==> src/rtl/muldiv_pkg.sv <==
// Shared definitions for the iterative RISC-V M-extension multiply/divide unit:
// funct3 operation codes, FSM state type and an operation-class helper.
package muldiv_pkg;

   localparam logic [2:0] F3_MUL    = 3'b000;
   localparam logic [2:0] F3_MULH   = 3'b001;
   localparam logic [2:0] F3_MULHSU = 3'b010;
   localparam logic [2:0] F3_MULHU  = 3'b011;
   localparam logic [2:0] F3_DIV    = 3'b100;
   localparam logic [2:0] F3_DIVU   = 3'b101;
   localparam logic [2:0] F3_REM    = 3'b110;
   localparam logic [2:0] F3_REMU   = 3'b111;

   typedef enum logic [1:0] {
      IDLE = 2'd0,
      CALC = 2'd1,
      DONE = 2'd2
   } state_t;

   function automatic logic is_div(input logic [2:0] funct3);
      return funct3[2];
   endfunction

endpackage

==> src/rtl/muldiv_unit.sv <==
// Iterative multiply/divide unit: shift-add multiply and restoring divide share one
// 2*XLEN accumulator and iteration counter; divide-by-zero and overflow bypass CALC.
module muldiv_unit
   import muldiv_pkg::*;
#(
   parameter int XLEN = 32
) (
   input  logic            clk,
   input  logic            rst_n,
   input  logic            start,
   input  logic [2:0]      funct3,
   input  logic [XLEN-1:0] op_a,
   input  logic [XLEN-1:0] op_b,
   input  logic            flush,
   output logic            busy,
   output logic            done,
   output logic [XLEN-1:0] result
);

   localparam int CW = $clog2(XLEN);
   localparam logic [CW-1:0] CNT_LAST = CW'(XLEN - 1);

   state_t            state_reg, state_next;
   logic [CW-1:0]     cnt_reg, cnt_next;
   logic [2*XLEN-1:0] acc_reg, acc_next;
   logic [XLEN-1:0]   opnd_reg, opnd_next;
   logic [2:0]        op_reg, op_next;
   logic              neg_reg, neg_next;
   logic [XLEN-1:0]   result_reg, result_next;

   // Operand conditioning at accept
   logic            signed_a, signed_b, a_neg, b_neg;
   logic [XLEN-1:0] a_mag, b_mag;
   logic            div_zero, div_ovf, fast, accept;
   logic [XLEN-1:0] fast_result;

   assign signed_a = (funct3 == F3_MULH) | (funct3 == F3_MULHSU) |
                     (funct3 == F3_DIV)  | (funct3 == F3_REM);
   assign signed_b = (funct3 == F3_MULH) | (funct3 == F3_DIV) | (funct3 == F3_REM);
   assign a_neg    = signed_a & op_a[XLEN-1];
   assign b_neg    = signed_b & op_b[XLEN-1];
   assign a_mag    = a_neg ? -op_a : op_a;
   assign b_mag    = b_neg ? -op_b : op_b;

   assign div_zero = (op_b == '0);
   assign div_ovf  = signed_b & (op_a == {1'b1, {(XLEN-1){1'b0}}}) & (op_b == '1);
   assign fast     = is_div(funct3) & (div_zero | div_ovf);
   // funct3[1] distinguishes REM/REMU from DIV/DIVU
   assign fast_result = div_zero ? (funct3[1] ? op_a : '1)
                                 : (funct3[1] ? '0 : op_a);
   assign accept   = start & ~flush & (state_reg != CALC);

   // One iteration of either datapath
   logic [XLEN:0]     mul_sum;
   logic [2*XLEN-1:0] mul_step;
   logic [2*XLEN:0]   div_shift;
   logic [XLEN:0]     div_diff;
   logic [2*XLEN-1:0] div_step;
   logic [2*XLEN-1:0] step, prod_signed;
   logic [XLEN-1:0]   quot, rem, final_result;

   assign mul_sum   = {1'b0, acc_reg[2*XLEN-1:XLEN]} +
                      (acc_reg[0] ? {1'b0, opnd_reg} : '0);
   assign mul_step  = {mul_sum, acc_reg[XLEN-1:1]};
   // Restoring divide: carry bit lives in div_shift[2*XLEN] above the remainder
   assign div_shift = {acc_reg, 1'b0};
   assign div_diff  = div_shift[2*XLEN:XLEN] - {1'b0, opnd_reg};
   assign div_step  = div_diff[XLEN] ? div_shift[2*XLEN-1:0]
                                     : {div_diff[XLEN-1:0], div_shift[XLEN-1:1], 1'b1};
   assign step        = is_div(op_reg) ? div_step : mul_step;
   assign prod_signed = neg_reg ? -step : step;
   assign quot        = step[XLEN-1:0];
   assign rem         = step[2*XLEN-1:XLEN];

   always_comb begin
      final_result = '0;
      case (op_reg)
         F3_MUL:                        final_result = prod_signed[XLEN-1:0];
         F3_MULH, F3_MULHSU, F3_MULHU:  final_result = prod_signed[2*XLEN-1:XLEN];
         F3_DIV, F3_DIVU:               final_result = neg_reg ? -quot : quot;
         default:                       final_result = neg_reg ? -rem : rem;
      endcase
   end

   always_comb begin
      state_next  = state_reg;
      cnt_next    = cnt_reg;
      acc_next    = acc_reg;
      opnd_next   = opnd_reg;
      op_next     = op_reg;
      neg_next    = neg_reg;
      result_next = result_reg;
      case (state_reg)
         CALC: begin
            if (flush) begin
               state_next = IDLE;
            end else begin
               acc_next = step;
               if (cnt_reg == CNT_LAST) begin
                  state_next  = DONE;
                  result_next = final_result;
               end else begin
                  cnt_next = cnt_reg + 1'b1;
               end
            end
         end
         default: begin
            state_next = IDLE;
            if (accept) begin
               op_next  = funct3;
               cnt_next = '0;
               if (fast) begin
                  state_next  = DONE;
                  result_next = fast_result;
               end else begin
                  state_next = CALC;
                  // Remainder follows the dividend; everything else the sign product
                  neg_next   = (is_div(funct3) & funct3[1]) ? a_neg : (a_neg ^ b_neg);
                  if (is_div(funct3)) begin
                     acc_next  = {{XLEN{1'b0}}, a_mag};
                     opnd_next = b_mag;
                  end else begin
                     acc_next  = {{XLEN{1'b0}}, b_mag};
                     opnd_next = a_mag;
                  end
               end
            end
         end
      endcase
   end

   always_ff @(posedge clk or negedge rst_n) begin
      if (!rst_n) begin
         state_reg  <= IDLE;
         cnt_reg    <= '0;
         acc_reg    <= '0;
         opnd_reg   <= '0;
         op_reg     <= '0;
         neg_reg    <= 1'b0;
         result_reg <= '0;
      end else begin
         state_reg  <= state_next;
         cnt_reg    <= cnt_next;
         acc_reg    <= acc_next;
         opnd_reg   <= opnd_next;
         op_reg     <= op_next;
         neg_reg    <= neg_next;
         result_reg <= result_next;
      end
   end

   assign busy   = (state_reg == CALC);
   assign done   = (state_reg == DONE) & ~flush;
   assign result = result_reg;

endmodule

==> config.mk <==
export PLATFORM = ihp-sg13g2
export DESIGN_NAME = muldiv_unit
export DESIGN_NICKNAME = d
export VERILOG_FILES = /design/src/rtl/muldiv_pkg.sv /design/src/rtl/muldiv_unit.sv
export SDC_FILE = /design/constraint.sdc
export NUM_CORES = 1
export LEC_CHECK = 0
export BUFFER_PORTS_ARGS = -buffer_cell sg13g2_buf_4
export CORE_MARGIN = 22
export CORE_UTILIZATION = 45
export DETAILED_ROUTE_END_ITERATION = 8
export HOLD_SLACK_MARGIN = 0.05
export PLACE_DENSITY = 0.71
export SKIP_LAST_GASP = 1
export SYNTH_ARGS = -nofsm -noshare
export SYNTH_HDL_FRONTEND = slang
export SYNTH_SLANG_ARGS = --single-unit
==> constraint.sdc <==
create_clock -name clk -period 3.8 [get_ports clk]
set_clock_uncertainty 0.1 [all_clocks]
set_input_delay 0 -clock clk [delete_from_list [all_inputs] [get_ports clk]]
set_output_delay 0 -clock clk [all_outputs]
set_load 0.02 [all_outputs]
==> out/metrics.yaml, run 1 <==
required_ns: 3.96
grt_first_pass_wirelength_mm: 143.4
clock_latency_ns: 0.38
synth.most_common_cell: "o21ai_1"
endpoint_kind: "flop"
clock_sinks: 139
slowest_delay_ns: 0.34
tap_cells: 0
seq_power_share_pct: 25.4
swShare_pct: 44.44
synth_area_leaders: "dfrbpq_1, o21ai_1, nand2_1, a21oi_1, xnor2_1"
clockPowerShare_pct: 16.8
rsz0062_at_grt: "true"
ys_seq_area_share_pct: 20.25
synth_cells: 2807
die-area_sq_um: 100700
areaGrowthSynthToFinish_pct: 9.954
grt_antenna_before_repair: 0
p_per_area_nw_per_um2: 294.3
r2r_start: "acc_reg[37]$_DFFE_PN0P_"
drtIter0Drc: 1954
final_area_sq_um: 36980
muxShareOfSynthArea_pct: 5.180
cts_root_buffer: "buf_8"
core_sq_um: 74330
worst_setup_path_start_kind: "flop"
cts_tree: "done"
clock_path_buffers: 3
regToRegSetupSlack_ns: 0.01
fp.dieW_um: 317.4
synth_top_area_share_pct: 20.25
path_class: "reg2reg"
intPower_mw: 6.043
critical_path.slowest_cell: "a221oi_1"
worstPathMaxFanout: 7
syn_nets: 2878
nets: 3092
period_share_pct: 99.61
dieHeight_um: 317.4
slew_violations: 0
vias_per_cell: 7.219
ys_ff_latch: 139
r2r_end: "result[29]$_DFFE_PN0P_"
vias: 21880
hold_viol_final: 0
drc: 0
synth_top_cells_by_count: "o21ai_1, nand2_1, nor2_1"
h-tree-depth: 5
synth_comb_area_leader: "simple AND/OR/NAND/NOR gates"
synth_xor_area_share_pct: 7.510
setup_viol: 0
drive_above_1_share_pct: 7.393
peakVddDrop_mv: 15.66
tightest_slew_ns: 0.6167
yosysTopAreaCell: "dfrbpq_1"
synth_flop_cell: "dfrbpq_1"
synth_warnings: 1
dp_hpwl_mm: 77.32
period_needed_ns: 3.785
drv_cap: 0
avgSynthCellArea_sq_um: 11.98
num_rows: 72
ioPinCount: 105
largest_reg_flops: 64
yosys.area_share.simple_pct: 32.16
wl_per_cell_um: 31.68
grt-ovfl-total: 0
arrival_ns: 3.94
cts.clk_slew.worst_paths_ns: 0.03
drv_fanout: 1
place_congestion: 0.6158
p_leak_nw: 2548
synth_area_sq_um: 33630
portBuffers: 104
violations: "max-fanout violations"
hold_path_class: "in2reg"
crit_family: "buffers and inverters"
setup_ws_ns: 0.01482
power.switching_mw: 4.836
synth.distinct_cells: 37
max_freq_mhz: 264.2
grt_max_degree: 17
grt_pass1_vias: 20460
antenna_left: 0
initial_core_util_pct: 45.24
path_buf_inv: 15
combPwrFrac_pct: 57.8
slew_headroom_pct: 75.41
reg2regPathDepth: 30
dp_slack_ns: 0.1344
cpMostUsedCell: "buf_1"
cts_buffers: 49
cp_num_cells: 30
placed_cell_area_sq_um: 33760
crit_end: "result[29]$_DFFE_PN0P_"
outcome: "complete, but fails checks"
diodes: 0
drt_pass1_iterations: 5
tns_ns: 0
cp-startpoint: "acc_reg[37]$_DFFE_PN0P_"
synth_compound_area_share_pct: 21.81
drt_wl_total_mm: 95.98
grt_util_all_layers_pct: 12.00
[worst min-delay path: stages]
cell and delay, ns:
buf_4 0.07, buf_1 0.15, o21ai_1 0.08, o21ai_1 0.11, mux2_1 0.13
[worst min-delay path by stage]
stage	startpoint	slack, ns	end	cells after the start
4_1_cts	rst_n	0.09	result[0]$_DFFE_PN0P_	2
3_3_place_gp	rst_n	0.13	result[0]$_DFFE_PN0P_	1
6_report	op_a[31]	0.10	opnd_reg[31]$_DFFE_PN0P_	5
5_1_grt	rst_n	0.09	result[0]$_DFFE_PN0P_	2
3_5_place_dp	rst_n	0.13	result[0]$_DFFE_PN0P_	1
2_1_floorplan	rst_n	-0.003	acc_reg[0]$_DFFE_PN0P_	0
[area by class of cell]
cell class	instances	area, sq um
Fill cell	4394	37350
Multi-Input combinational cell	2181	22430
Sequential cell	139	6811
Timing Repair Buffer	551	5621
Clock buffer	49	1504
Inverter	99	547.9
Clock inverter	11	59.88
[logic make-up (layout without fill, tap and decap cells)]
group                  Yosys count  in the layout
buffers and inverters          487            710
AO/OA/AOI/OAI                  723            723
multiplexers                    96             96
AND/OR/NAND/NOR               1188           1188
flip-flops                     139            139
XOR/XNOR                       174            174
[cells in the final DEF (no fill, tap or decap), types with 88 or more instances in the layout]
cell type and n:
a21oi_1 220, dfrbpq_1 138, nand3_1 112, nand2_1 287, a221oi_1 91, inv_1 105
buf_1 338, xnor2_1 122, dlygate4sd3_1 88, mux2_1 96, nor2_1 228, buf_4 107
o21ai_1 315
[metal layers]
| metal | vias up | wire (um) | global-route usage (%) |
|---|---|---|---|
| Metal4 | 27 | 11360 | 1.993 |
| Metal5 | - | 227 | 0.05040 |
| Metal3 | 1375 | 43080 | 18.92 |
| Metal2 | 10260 | 41310 | 28.19 |
| Metal1 | 10220 | - | - |
[repair_timing]
item,in CTS,in global routing
endpoints found under the setup margin,0,22
hold endpoints to repair,130,0
setup buffers,0,26
gates resized for setup,0,7
hold buffers,88,0
[stage by stage]
step,utilization [%],total power [mW],std cells,hold WS (ns)
floorplan,-,7.452,2807,-0.002992
global placement,45.41,8.442,2856,0.1301
detailed placement,45.41,8.586,2856,0.1293
CTS,49.45,10.51,3004,0.08642
global route,49.75,11.47,3030,0.08667
finish,49.75,10.88,3030,0.1026
[power by group through the flow]
stage / clock network [mW] / registers (mW) / logic [mW]
finish: 1.83 / 2.77 / 6.29
floorplan: 0 / 2.53 / 4.92
global placement: 0 / 2.76 / 5.69
global route: 1.89 / 2.80 / 6.78
detailed placement: 0 / 2.77 / 5.82
CTS: 1.82 / 2.75 / 5.94
(Power assumes the default switching activity.)
==> run 2, diff against run 1 <==
GPL_ROUTABILITY_DRIVEN = 0   (was not set)
RECOVER_POWER = 100   (was not set)
==> out/metrics.yaml, run 2 (synthesis gave the netlist of run 1 again) <==
cts_buffers: 49  # unchanged
grt-ovfl-total: 0  # unchanged
p_leak_nw: 2556  # was 2548 nW
holdWs_ns: 0.1036  # was 0.1026 ns
setup_viol: 0  # unchanged
clock_latency_ns: 0.38  # about the same
diodes: 0  # unchanged
path_buf_inv: 14  # was 15
vias_per_cell: 7.253  # was 7.219
num_rows: 72  # unchanged
tightest_slew_ns: 0.6335  # was 0.6167 ns
portBuffers: 104  # unchanged
hold_path_class: "in2reg"  # unchanged
period_share_pct: 99.18  # was 99.61%
largest_reg_flops: 64  # unchanged
drt_pass1_iterations: 5  # unchanged
cpMostUsedCell: "buf_1"  # unchanged
dieHeight_um: 317.4  # unchanged
cts.clk_slew.worst_paths_ns: 0.03  # about the same
ioPinCount: 105  # unchanged
die-area_sq_um: 100700  # unchanged
placed_cell_area_sq_um: 33760  # unchanged
drv_cap: 0  # unchanged
dp_slack_ns: 0.1344  # unchanged
final_area_sq_um: 36670  # was 36980 sq um
mostFrequentLayoutCells: "buf_1, o21ai_1, nand2_1"  # unchanged
clock_sinks: 139  # unchanged
cts_tree: "done"  # unchanged
worst_setup_path_start_kind: "flop"  # unchanged
areaGrowthSynthToFinish_pct: 9.053  # was 9.954%
endpoint_kind: "flop"  # unchanged
vias: 21980  # was 21880
outcome: "complete, but fails checks"  # unchanged
slew_headroom_pct: 74.73  # was 75.41%
crit_family: "buffers and inverters"  # unchanged
instances_no_fill: 3030  # unchanged
required_ns: 3.95  # was 3.96 ns
grt_antenna_before_repair: 0  # unchanged
dp_hpwl_mm: 77.32  # unchanged
tns_ns: 0  # unchanged
finalCoreUtilization_pct: 49.34  # was 49.75%
grt_util_all_layers_pct: 12.00  # unchanged
worstPathMaxFanout: 7  # unchanged
power_mw: 10.87  # was 10.88 mW
fp.dieW_um: 317.4  # unchanged
arrival_ns: 3.92  # was 3.94 ns
period_needed_ns: 3.769  # was 3.785 ns
dp.cells: 2856  # unchanged
slowest_delay_ns: 0.34  # about the same
rsz0062_at_grt: "true"  # unchanged
tap_cells: 0  # unchanged
violations: "max-fanout violations"  # unchanged
grt_pass1_vias: 20460  # unchanged
peakVddDrop_mv: 15.69  # was 15.66 mV
grt_first_pass_wirelength_mm: 143.4  # unchanged
initial_core_util_pct: 45.24  # unchanged
slew_violations: 0  # unchanged
p_per_area_nw_per_um2: 296.4  # was 294.3 nW/um^2
layout_commonest_cell: "buf_1"  # unchanged
setup_ws_ns: 0.03132  # was 0.01482 ns
core_sq_um: 74330  # unchanged
antenna_left: 0  # unchanged
path_class: "reg2reg"  # unchanged
drtIter0Drc: 2069  # was 1954
nets: 3092  # unchanged
drt_wl_total_mm: 95.99  # was 95.98 mm
max_freq_mhz: 265.3  # was 264.2 MHz
h-tree-depth: 5  # unchanged
critical_path.slowest_cell: "a221oi_1"  # unchanged
wl_per_cell_um: 31.68  # about the same
grt_max_degree: 17  # unchanged
hold_viol_final: 0  # unchanged
drc: 0  # unchanged
drive_above_1_share_pct: 5.809  # was 7.393%
clock_path_buffers: 3  # unchanged
drv_fanout: 1  # unchanged
cts_root_buffer: "buf_8"  # unchanged
## run 2: power by group
| group | switching [mW] | internal [mW] |
|---|---|---|
| combinational | 3.94 | 2.34 |
| clock | 0.565 | 1.26 |
| sequential | 0.320 | 2.44 |
## run 2: final cells by class
type                       instances  area, sq um
timing repair buffer             551         5351
clock buffer                      49         1504
sequential                       139         6811
inverter                          99        547.9
multi-input combinational       2181        22400
fill                            4421        37660
clock inverter                    11        59.88
## run 2: path summary, 6_finish.rpt
| check | slack (ns) | to | depth (start not counted) | from |
|---|---|---|---|---|
| max in group asynchronous | 2.27 | opnd_reg[6]$_DFFE_PN0P_ | 6 | rst_n |
| worst max-delay path | 0.03 | result[27]$_DFFE_PN0P_ | 29 | acc_reg[37]$_DFFE_PN0P_ |
| worst max register to register | 0.03 | result[27]$_DFFE_PN0P_ | 29 | acc_reg[37]$_DFFE_PN0P_ |
| worst min-delay path | 0.10 | opnd_reg[31]$_DFFE_PN0P_ | 5 | op_a[31] |
| min in group asynchronous | 0.28 | result[23]$_DFFE_PN0P_ | 2 | rst_n |
| worst min register to register | 0.18 | cnt_reg[4]$_DFFE_PN0P_ | 2 | cnt_reg[4]$_DFFE_PN0P_ |
## run 2: metal layers
layer   vias up  wire, um  global-route usage [%]
Metal4       48     11530                   1.993
Metal5        -       384                 0.05040
Metal1    10220         -                       -
Metal3     1442     42990                   18.92
Metal2    10270     41090                   28.19
## run 2: repair_timing
action                                  4_1_cts  5_1_grt
setup buffers                                 0       26
gates resized for setup                       0        7
hold buffers                                 88        0
hold endpoints to repair                    130        0
endpoints found under the setup margin        0       22
## run 2: tightest hold or removal path, stage by stage
cell,delay (ns)
buf_4,0.06
buf_1,0.15
o21ai_1,0.08
o21ai_1,0.12
mux2_1,0.13
==> run 3, diff against run 2 <==
--- a/config.mk
+++ b/config.mk
@@ -8,2 +8,3 @@
 export BUFFER_PORTS_ARGS = -buffer_cell sg13g2_buf_4
+export CAP_MARGIN = 40
 export CORE_MARGIN = 22
@@ -13,3 +14,3 @@
 export HOLD_SLACK_MARGIN = 0.05
-export PLACE_DENSITY = 0.71
+export PLACE_DENSITY = 0.61
 export RECOVER_POWER = 100
==> constraint.sdc (replaced) <==
create_clock -name clk -period 3.8 [get_ports clk]
set_clock_uncertainty 0.1 [all_clocks]
set_input_delay 0.19 -clock clk [delete_from_list [all_inputs] [get_ports clk]]
set_output_delay 0.19 -clock clk [all_outputs]
set_load 0.02 [all_outputs]
==> out/metrics.yaml, run 3 (synthesis gave the netlist of run 1 again) <==
wl_per_cell_um: 32.18  # was 31.68 um
largest_reg_flops: 64  # unchanged
antenna_left: 0  # unchanged
nets: 3055  # was 3092
clock_latency_ns: 0.39  # was 0.38 ns
slew_headroom_pct: 71.23  # was 74.73%
mostFrequentLayoutCells: "buf_1, o21ai_1, nand2_1"  # unchanged
grt_first_pass_wirelength_mm: 143.9  # was 143.4 mm
layout_commonest_cell: "buf_1"  # unchanged
n_fill_cell: 4621  # was 4421
tns_ns: 0  # unchanged
power_mw: 10.84  # was 10.87 mW
initial_core_util_pct: 45.24  # unchanged
grt_max_degree: 17  # unchanged
r2r_start: "opnd_reg[24]$_DFFE_PN0P_"  # was acc_reg[37]$_DFFE_PN0P_
instances_no_fill: 2993  # was 3030
drtIter0Drc: 1707  # was 2069
p_per_area_nw_per_um2: 302.1  # was 296.4 nW/um^2
portBuffers: 104  # unchanged
grt-ovfl-total: 0  # unchanged
regArea_sq_um: 6809  # was 6811 sq um
areaGrowthSynthToFinish_pct: 6.658  # was 9.053%
path_buf_inv: 7  # was 14
dp_hpwl_mm: 80.84  # was 77.32 mm
tightest_slew_ns: 0.7214  # was 0.6335 ns
multiInputGateArea_sq_um: 22420  # was 22400 sq um
hold_path_class: "in2reg"  # unchanged
cts_tree: "done"  # unchanged
cts.clk_slew.worst_paths_ns: 0.03  # about the same
drt_wl_total_mm: 96.33  # was 95.99 mm
grt_pass1_vias: 20450  # was 20460
path_class: "reg2reg"  # unchanged
hold_start: "op_a[22]"  # was op_a[31]
required_ns: 3.96  # was 3.95 ns
tap_cells: 0  # unchanged
holdWs_ns: 0.08508  # was 0.1036 ns
clock_sinks: 139  # unchanged
drv_fanout: 1  # unchanged
h-tree-depth: 5  # unchanged
num_rows: 72  # unchanged
drc: 0  # unchanged
endpoint_kind: "flop"  # unchanged
arrival_ns: 3.76  # was 3.92 ns
fp.dieW_um: 317.4  # unchanged
slew_violations: 0  # unchanged
rsz0062_at_grt: "false"  # was true
slowest_delay_ns: 0.29  # was 0.34 ns
peakVddDrop_mv: 6.345  # was 15.69 mV
drv_cap: 0  # unchanged
dp.cells: 2903  # was 2856
worstPathMaxFanout: 8  # was 7
cts_root_buffer: "buf_8"  # unchanged
drive_above_1_share_pct: 6.348  # was 5.809%
crit_family: "simple AND/OR/NAND/NOR gates"  # was buffers and inverters
vias: 21180  # was 21980
dieHeight_um: 317.4  # unchanged
period_share_pct: 94.69  # was 99.18%
critical_path.slowest_cell: "a221oi_1"  # unchanged
outcome: "complete, but fails checks"  # unchanged
grt_util_all_layers_pct: 12.14  # was 12.00%
setup_viol: 0  # unchanged
vias_per_cell: 7.076  # was 7.253
hold_viol_final: 0  # unchanged
violations: "max-fanout violations"  # unchanged
core_sq_um: 74330  # unchanged
path_cells: "nor2b_1 -> a221oi_1 -> nand3_1 -> buf_1 -> nand4_1 -> a221oi_1 -> and4_1 -> buf_8 -> buf_2 -> or4_1 -> and4_1 -> nand4_1 -> nor4_2 -> buf_2 -> buf_2 -> buf_1 -> nand3_1 -> buf_2 -> nor4_1 -> nor3_1 -> nor3_1 -> o21ai_1"
p_leak_nw: 2565  # was 2556 nW
grt_antenna_before_repair: 0  # unchanged
cts_buffers: 49  # unchanged
drt_pass1_iterations: 5  # unchanged
ioPinCount: 105  # unchanged
die-area_sq_um: 100700  # unchanged
cpMostUsedCell: "buf_2"  # was buf_1
clock_path_buffers: 3  # unchanged
worst_setup_path_start_kind: "flop"  # unchanged
period_needed_ns: 3.598  # was 3.769 ns
cp-startpoint: "opnd_reg[24]$_DFFE_PN0P_"  # was acc_reg[37]$_DFFE_PN0P_
diodes: 0  # unchanged
max_freq_mhz: 277.9  # was 265.3 MHz
-- run 3: worst register-to-register path: cells and delay by family, from the launching register on --
family                 cells  stage delay, ns
AO/OA/AOI/OAI              3            0.49
flip-flops                 1            0.26
buffers and inverters      7            0.84
AND/OR/NAND/NOR           12            1.79
-- run 3: power breakdown --
part | internal [mW] | switching (mW) | total (mW)
Combinational | 2.32 | 3.92 | 6.24
Sequential | 2.44 | 0.331 | 2.77
Clock | 1.26 | 0.561 | 1.82
-- run 3: final timing paths --
| kind | end | slack (ns) | cells past startpoint |
|---|---|---|---|
| min reg2reg | cnt_reg[4]$_DFFE_PN0P_ | 0.18 | 2 |
| max in group asynchronous | acc_reg[50]$_DFFE_PN0P_ | 2.07 | 6 |
| min | acc_reg[22]$_DFFE_PN0P_ | 0.09 | 5 |
| max | result[28]$_DFFE_PN0P_ | 0.20 | 22 |
| min in group asynchronous | acc_reg[21]$_DFFE_PN0P_ | 0.49 | 2 |
| max reg2reg | result[28]$_DFFE_PN0P_ | 0.20 | 22 |
-- run 3: stage by stage --
stage | cell area [sq um] | worst slack (ns) | util [%]
2_1_floorplan | 33630 | 0.8482 | -
3_3_place_gp | 34180 | 0.1967 | 45.98
3_5_place_dp | 34180 | 0.01492 | 45.98
4_1_cts | 36010 | 0.003470 | 48.44
5_1_grt | 35870 | 0.003620 | 48.25
6_report | 35870 | 0.2018 | 48.25
-- run 3: area by class of cell --
cell class / instances / area share (%)
multi-input cells: 2181 / 62.49
flip-flops and latches: 139 / 18.98
repair buffers: 514 / 12.64
clock buffers: 49 / 4.193
inverters: 99 / 1.528
clock inverters: 11 / 0.1669
-- run 3: layer usage --
layer / vias to the layer above / global-route usage (%) / wire [um]
Metal5: - / 0 / 79
Metal4: 18 / 1.577 / 9191
Metal3: 1054 / 19.32 / 43500
Metal2: 9955 / 28.78 / 43550
Metal1: 10150 / - / -
-- run 3: timing repair --
action                     CTS  global route
setup buffers                1             9
setup endpoints to repair    1            24
hold buffers                16             4
pin swaps                    1             5
gates resized for setup      0             8
hold endpoints to repair    15             4
